## src/rtl/control_arranque_pkg.sv

```systemverilog
// Shared definitions for the start controller: state encoding, default
// parameter values and counter widths.
package control_arranque_pkg;

  localparam int DEBOUNCE_DEF = 4;
  localparam int TIMEOUT_DEF  = 40;

  localparam int DB_CNT_W = 3;
  localparam int TO_CNT_W = 6;
  localparam int CORR_W   = 4;

  typedef enum logic [2:0] {
    E_INICIO  = 3'd0,
    E_REPOSO  = 3'd1,
    E_DISPARO = 3'd2,
    E_ESPERA  = 3'd3,
    E_FIN     = 3'd4,
    E_ERROR   = 3'd5
  } estado_t;

  // A single light that contradicts the selected speed means the sequencer is misbehaving.
  function automatic logic luz_cruzada(input logic vel, input logic roja,
                                       input logic amarilla, input logic verde);
    return (!vel && verde && !amarilla && !roja) ||
           ( vel && amarilla && !verde && !roja);
  endfunction

endpackage

```

## src/rtl/control_arranque_antirrebote.sv

```systemverilog
// Two-flop synchronizer followed by a debounce filter; emits a one-cycle
// pulse whenever the filtered level rises.
module antirrebote
  import control_arranque_pkg::*;
#(
  parameter int CICLOS = DEBOUNCE_DEF
) (
  input  logic clk,
  input  logic rst,
  input  logic btn_i,
  output logic pulsacion_o
);

  localparam logic [DB_CNT_W-1:0] ULTIMO = DB_CNT_W'(CICLOS - 1);

  logic [1:0]          sync_q;
  logic [DB_CNT_W-1:0] cnt_q, cnt_d;
  logic                nivel_q, nivel_d;
  logic                pulso_q, pulso_d;

  // NOTE: every variable gets a default before any branch so no path leaves it unassigned (no latch).
  always_comb begin
    cnt_d   = '0;
    nivel_d = nivel_q;
    pulso_d = 1'b0;
    if (sync_q[1] != nivel_q) begin
      if (cnt_q == ULTIMO) begin
        nivel_d = sync_q[1];
        pulso_d = sync_q[1];
      end else begin
        cnt_d = cnt_q + DB_CNT_W'(1);
      end
    end
  end

  // NOTE: non-blocking assignments so every flop samples pre-edge values; the synchronizer chain depends on it.
  always_ff @(posedge clk) begin
    if (rst) begin
      sync_q  <= '0;
      cnt_q   <= '0;
      nivel_q <= 1'b0;
      pulso_q <= 1'b0;
    end else begin
      sync_q  <= {sync_q[0], btn_i};
      cnt_q   <= cnt_d;
      nivel_q <= nivel_d;
      pulso_q <= pulso_d;
    end
  end

  assign pulsacion_o = pulso_q;

endmodule

```

## src/rtl/control_arranque.sv

```systemverilog
// Start controller for a downstream light sequencer: debounced buttons,
// run supervision with timeout and light-consistency checks, run counter.
module control_arranque
  import control_arranque_pkg::*;
#(
  parameter int DEBOUNCE_CICLOS = DEBOUNCE_DEF,
  parameter int TIMEOUT         = TIMEOUT_DEF
) (
  input  logic              CLK,
  input  logic              RESET,
  input  logic              BTN_START,
  input  logic              BTN_VEL,
  input  logic              LUZ_ROJA,
  input  logic              LUZ_AMARILLA,
  input  logic              LUZ_VERDE,
  output logic              START,
  output logic              VEL,
  output logic              RESET_LUCES,
  output logic              OCUPADO,
  output logic [CORR_W-1:0] CORRIDAS,
  output logic              ERROR
);

  localparam logic [TO_CNT_W-1:0] TO_LIM = TO_CNT_W'(TIMEOUT);

  estado_t             state_q, state_d;
  logic [TO_CNT_W-1:0] to_q, to_d;
  logic [CORR_W-1:0]   corr_q, corr_d;
  logic                vel_q, vel_d;
  logic                err_q, err_d;
  logic                p_start, p_vel;
  logic                todas;

  antirrebote #(.CICLOS(DEBOUNCE_CICLOS)) u_ar_start (
    .clk(CLK), .rst(RESET), .btn_i(BTN_START), .pulsacion_o(p_start)
  );

  antirrebote #(.CICLOS(DEBOUNCE_CICLOS)) u_ar_vel (
    .clk(CLK), .rst(RESET), .btn_i(BTN_VEL), .pulsacion_o(p_vel)
  );

  assign todas = LUZ_ROJA && LUZ_AMARILLA && LUZ_VERDE;

  always_comb begin
    state_d     = state_q;
    to_d        = to_q;
    corr_d      = corr_q;
    vel_d       = vel_q;
    err_d       = err_q;
    START       = 1'b0;
    RESET_LUCES = 1'b0;
    OCUPADO     = 1'b0;
    case (state_q)
      E_INICIO: begin
        RESET_LUCES = 1'b1;
        state_d     = E_REPOSO;
      end
      E_REPOSO: begin
        // A simultaneous speed press is dropped so the run starts with the selection already shown.
        if (p_start)    state_d = E_DISPARO;
        else if (p_vel) vel_d   = !vel_q;
      end
      E_DISPARO: begin
        START   = 1'b1;
        OCUPADO = 1'b1;
        to_d    = '0;
        state_d = E_ESPERA;
      end
      E_ESPERA: begin
        OCUPADO = 1'b1;
        to_d    = to_q + TO_CNT_W'(1);
        if (todas) begin
          state_d = E_FIN;
        end else if (to_d == TO_LIM ||
                     luz_cruzada(vel_q, LUZ_ROJA, LUZ_AMARILLA, LUZ_VERDE)) begin
          state_d = E_ERROR;
          err_d   = 1'b1;
        end
      end
      E_FIN: begin
        RESET_LUCES = 1'b1;
        if (corr_q != '1) corr_d = corr_q + CORR_W'(1);
        state_d = E_REPOSO;
      end
      E_ERROR: begin
        RESET_LUCES = 1'b1;
        err_d       = 1'b1;
      end
      default: state_d = E_INICIO;
    endcase
  end

  always_ff @(posedge CLK) begin
    if (RESET) begin
      state_q <= E_INICIO;
      to_q    <= '0;
      corr_q  <= '0;
      vel_q   <= 1'b0;
      err_q   <= 1'b0;
    end else begin
      state_q <= state_d;
      to_q    <= to_d;
      corr_q  <= corr_d;
      vel_q   <= vel_d;
      err_q   <= err_d;
    end
  end

  assign VEL      = vel_q;
  assign CORRIDAS = corr_q;
  assign ERROR    = err_q;

endmodule

```

## config.mk

```make
export PLATFORM = ihp-sg13g2
export DESIGN_NAME = control_arranque
export DESIGN_NICKNAME = d
export VERILOG_FILES = /design/src/rtl/control_arranque_pkg.sv /design/src/rtl/control_arranque_antirrebote.sv /design/src/rtl/control_arranque.sv
export SDC_FILE = /design/constraint.sdc
export NUM_CORES = 1
export LEC_CHECK = 0
export BUFFER_PORTS_ARGS = -buffer_cell sg13g2_buf_1
export CORE_MARGIN = 25
export CORE_UTILIZATION = 55
export DETAILED_ROUTE_END_ITERATION = 12
export GPL_TIMING_DRIVEN = 0
export PLACE_DENSITY = 0.78
export SETUP_SLACK_MARGIN = 0.3
export SLEW_MARGIN = 5
export SYNTH_ARGS = -nofsm -noshare
export SYNTH_HDL_FRONTEND = slang
export SYNTH_SLANG_ARGS = --single-unit
```

## constraint.sdc

```tcl
create_clock -name CLK -period 2.8 [get_ports CLK]
set_clock_uncertainty 0.2 [all_clocks]
set_input_delay 0.56 -clock CLK [delete_from_list [all_inputs] [get_ports CLK]]
set_output_delay 0.56 -clock CLK [all_outputs]
set_load 0.1 [all_outputs]
```

==> results.yml, run 1 <==
clock_network:
  cts_tree: "built"
  clkLatencyLatePin_ns: 0.23
  cts_made_buffers: 9
  cts_setup_buffers: 0
  ctsResizeCount: 0
  clock_path_buffers: 2
  ctsHoldBuffers: 0
  cts_num_sinks: 29
  cts.reportedPaths.clkPinSlew_ns: 0.05
  root_buffer: "buf_2"
  htree_levels: 3
finish:
  final_util: 0.675
  drive_gt1_frac: 0.0718
  stdcell_count: 195
  areaGrowthSynthToFinish_pct: 17.0
  final_area_sq_um: 2870
  mostFrequentLayoutCells: "dfrbpq_1, tiehi, buf_1, nor2_1, nand2_1"
  num_antenna_cells: 0
  finalNetCount: 201
drt:
  wl_metal3_um: 1290
  metal4_length_um: 117
  wire_per_inst_um: 18.9
  vias: 1026
  vias_per_cell: 5.26
  drc: 0
  firstDrtPassIters: 4
  dr.first_iter.drc_count: 83
  ant_nets: 0
  wl_metal2_um: 2280
  wl_um: 3680
die:
  die_w_um: 117
  num_tap_cells: 0
  fp.dieH_um: 117
  initial_core_util: 0.577
  coreArea_sq_um: 4260
  pin_count: 16
  rows: 17
  die_area_sq_um: 13700
timing:
  finalHoldViolCount: 0
  fin_setup_tns_ns: 0
  finalSetupViolations: 0
  drv_fanout: 0
  max_freq_ghz: 0.537
  rsz0062_at_grt: "no"
  fin_ws_ns: 0.937
  worstMarginPinSlew_ns: 0.424
  period_needed_ns: 1.86
  max_slew_margin: 0.831
  drv_slew: 0
  period_share: 0.665
global_route:
  grt_usage: 0.0409
  grtUsagemetal3: 0.0490
  grtUsagemetal4: 0.00203
  gr-usage-metal2: 0.122
  antenna_found_initial: 0
  grt_pass1_wl_um: 6020
  overflow: 0
  grt_max_degree: 9
  busiest_layer: "Metal2"
  grt_pass1_vias: 999
flow_run:
  maxCapViolCount: 0
synth:
  ys_seq_area_frac: 0.578
  syn_area_per_cell_sq_um: 17.7
  syn_inst: 139
  synth.distinct_cells: 29
  ys_seq_elements: 29
  synth_area_sq_um: 2460
  yosysWarnings: 1
worst_setup_path:
  crit_path_top_delay_cell: "buf_1"
  worstPathMaxFanout: 7
  cp.arrival_ns: 1.10
  cp_slowest_stage_delay_ns: 0.36
  crit_path_end_kind: "output pin"
  required_ns: 2.04
  critPathKind: "reg2out"
  ff2ff_path_depth: 4
  cp-start-kind: "flop"
  crit_chain: "nand2b_2 -> nor2_1 -> buf_1"
place:
  post-place-ws_ns: 1.18
  place.gp.congestion: 0.485
  placed_area_sq_um: 2780
  dpl.hpwl_um: 2890
  dp.cells: 183
  port-buffer-count: 14
power_and_ir_drop:
  p_leak_nw: 97.8
  ir_worst_vdd_uv: 4120
  power.density_nw_per_um2: 260
min_path:
  hold_depth: 1
  hold_class: "reg2reg"
status:
  outcome: "finished, final reports clean"
[cells in the mapped netlist (all sizes together)]
master	count	area [sq um]
and4	1	14.5
tiehi	1	7.26
xor2	5	72.6
a21o	2	25.4
a22oi	1	10.8
xnor2	5	72.6
dfrbpq	29	1420
nor4	4	43.5
o21ai	4	36.3
inv	6	38.1
buf	3	21.8
and2	3	27.2
nor3	9	81.6
or2	2	20.0
a221oi	1	14.5
nor2b	9	85.3
a21oi	8	72.6
nand3	6	54.4
nand2	11	79.8
nand2b	4	41.7
and3	4	50.8
nor2	18	131
nand3b	1	12.7
nand4	2	21.8
[kinds of logic after synthesis]
family	share of synthesized area
AOI/OAI and AO/OA	0.0650
DFF	0.578
and+or+nand+nor	0.270
xor gates and xnor gates	0.0591
other	0.00295
buffers and inverters	0.0244
[worst paths after layout]
path / endpoint / from / slack, ns
worst max-delay path: START / state_q[2] / 0.94
worst min-delay path: u_ar_vel.sync_q[1] / u_ar_vel.sync_q[0] / 0.06
worst min register to register: u_ar_vel.sync_q[1] / u_ar_vel.sync_q[0] / 0.06
worst max register to register: CORRIDAS[2] / state_q[2] / 1.62
[area by class of cell]
type | count | area [sq um]
plain buffers | 3 | 21.8
fillers | 198 | 1380
inverters | 6 | 38.1
clock inverters | 3 | 16.3
clock buffers | 9 | 81.6
multi-input cells | 100 | 969
tie cells | 29 | 210
flip-flops and latches | 29 | 1420
repair buffers | 16 | 116
[state kept, by name (all words and copies together) (netlist names), 2 cells and up]
register / count
u_ar_vel.cnt_q: 3
u_ar_start.cnt_q: 3
to_q: 6
state_q: 3
u_ar_start.sync_q: 2
u_ar_vel.sync_q: 2
CORRIDAS: 4
[stage by stage]
stage	power, mW	hold slack [ns]
floorplan	0.588	0.0464
finish	0.746	0.0638
global route	0.774	0.0713
global placement	0.593	0.0489
CTS	0.751	0.0656
detailed placement	0.595	0.0518
[where the power goes]
group / switching, mW / total [mW] / internal (mW)
Clock: 0.0925 / 0.159 / 0.0660
Sequential: 0.00208 / 0.564 / 0.562
Combinational: 0.0162 / 0.0237 / 0.00739
[critical path: cells and delay by family (launching register included)]
family	cells	cell delay (ns)
buffers and inverters	1	0.36
AND/OR/NAND/NOR	2	0.27
flip-flops	1	0.24
[per-layer routing]
metal,share of wire,up-vias
Metal5,0,-
Metal3,0.35,19
Metal1,-,572
Metal4,0.032,0
Metal2,0.62,435
Note: power is estimated with default switching activity, not from simulation.
==> run 2, diff against run 1 <==
==> constraint.sdc (replaced) <==
create_clock -name CLK -period 1.8 [get_ports CLK]
set_clock_uncertainty 0.2 [all_clocks]
set_input_delay 0.36 -clock CLK [delete_from_list [all_inputs] [get_ports CLK]]
set_output_delay 0.36 -clock CLK [all_outputs]
set_load 0.1 [all_outputs]
==> run 2 against run 1 <==
  * Worst hold slack gained 0.0033 ns
  * Worst setup slack lost 0.54 ns
  * Utilization grew 1.2 points
  * Critical endpoint unchanged
  * Flip-flop and latch count is the same
  * Sequential share of layout area shrank 0.86 points
==> results.yml, run 2 (synthesis gave the netlist of run 1 again) <==
status:
  outcome: "finished, final reports clean"
clock_network:
  clkLatencyLatePin_ns: 0.21
  htree_levels: 3
  cts_tree: "built"
  cts.reportedPaths.clkPinSlew_ns: 0.05
  cts_made_buffers: 9
  cts_num_sinks: 29
  ctsHoldBuffers: 0
  clock_path_buffers: 2
  root_buffer: "buf_2"
timing:
  hold_slack_ns: 0.0671
  finalHoldViolCount: 0
  max_freq_ghz: 0.710
  period_share: 0.782
  drv_slew: 0
  rsz0062_at_grt: "yes"
  worstMarginPinSlew_ns: 0.425
  fin_setup_tns_ns: 0
  drv_fanout: 0
  max_slew_margin: 0.831
  finalSetupViolations: 0
  period_needed_ns: 1.41
drt:
  vias: 1011
  firstDrtPassIters: 4
  highest-signal-layer: "Metal4"
  ant_nets: 0
  metal4_length_um: 173
  wire_per_inst_um: 18.4
  dr.first_iter.drc_count: 66
  vias_per_cell: 5.16
  wl_metal3_um: 1310
  wl_metal2_um: 2110
  wl_um: 3600
  drc: 0
die:
  die_w_um: 117
  fp.dieH_um: 117
  initial_core_util: 0.577
  pin_count: 16
  coreArea_sq_um: 4260
  rows: 17
  die_area_sq_um: 13700
  num_tap_cells: 0
place:
  dpl.hpwl_um: 2800
  port-buffer-count: 14
  place.gp.congestion: 0.485
finish:
  mostFrequentLayoutCells: "dfrbpq_1, tiehi, buf_1, nor2_1, nand2_1"
  finalNetCount: 202
  num_antenna_cells: 0
  largest-register: "to_q"
  fillers: 196
  largest_reg_flops: 6
  areaGrowthSynthToFinish_pct: 19.1
  drive_gt1_frac: 0.0918
worst_setup_path:
  critPathKind: "reg2out"
  crit_path_end_kind: "output pin"
  cp.arrival_ns: 0.85
  required_ns: 1.24
  cp-start-kind: "flop"
  worstPathMaxFanout: 7
power_and_ir_drop:
  power.density_nw_per_um2: 394
  p_leak_nw: 97.6
  ir_worst_vdd_uv: 4100
global_route:
  grt_usage: 0.0393
  grt_pass1_vias: 1028
  antenna_found_initial: 0
  grt_max_degree: 9
  grt_pass1_wl_um: 5830
  overflow: 0
min_path:
  hold_class: "reg2reg"
flow_run:
  maxCapViolCount: 0
-- run 2: changes by cell type in the layout (fill, tap and decap cells not counted) --
cell    change
nor2_2      +1
buf_1       -2
buf_4       +1
nor2_1      -1
buf_8       +2
-- run 2: power breakdown --
| part | internal [mW] | switching, mW |
|---|---|---|
| Clock | 0.103 | 0.134 |
| Sequential | 0.874 | 0.00310 |
| Combinational | 0.0123 | 0.0251 |
| Total | 0.989 | 0.162 |
-- run 2: path summary, 6_finish.rpt --
kind                            slack (ns)                 end  cells past startpoint          startpoint
worst max-delay path                  0.39               START                      3          state_q[2]
worst min-delay path                  0.07  u_ar_vel.sync_q[1]                      1  u_ar_vel.sync_q[0]
worst min register to register        0.07  u_ar_vel.sync_q[1]                      1  u_ar_vel.sync_q[0]
worst max register to register        0.62         CORRIDAS[2]                      4          state_q[2]
-- run 2: final cells by class --
cell class / count / area, sq um / share of cell area
flip-flops and latches: 29 / 1420 / 0.486
clock buffers: 9 / 81.6 / 0.0279
plain buffers: 3 / 21.8 / 0.00744
multi-input cells: 100 / 973 / 0.333
clock inverters: 3 / 16.3 / 0.00558
inverters: 6 / 38.1 / 0.0130
repair buffers: 17 / 163 / 0.0558
tie cells: 29 / 210 / 0.0720
-- run 2: metal layers --
layer | vias up | GRT usage
Metal1 | 575 | -
Metal2 | 411 | 0.109
Metal3 | 25 | 0.0513
Metal4 | 0 | 0.00406
Metal5 | - | 0
-- run 2: what timing repair did --
item                                    in CTS  in global routing
setup buffers                                0                  1
gates resized for setup                      4                  4
endpoints found under the setup margin       3                  3
-- run 2: stage by stage --
| step | instances | utilization | cell area (sq um) | worst slack, ns | power (mW) |
|---|---|---|---|---|---|
| global route | 196 | 0.687 | 2920 | 0.292 | 1.20 |
| finish | 196 | 0.687 | 2920 | 0.392 | 1.15 |
| floorplan | 167 | - | 2660 | 0.372 | 0.915 |
| detailed placement | 183 | 0.653 | 2780 | 0.403 | 0.925 |
| global placement | 181 | 0.650 | 2770 | 0.414 | 0.923 |
| CTS | 195 | 0.679 | 2890 | 0.273 | 1.16 |
-- run 2: critical path: stages, from the launching register on --
cell and delay (ns):
dfrbpq_1 0.23, nand2b_2 0.18, nor2_2 0.10, buf_8 0.13
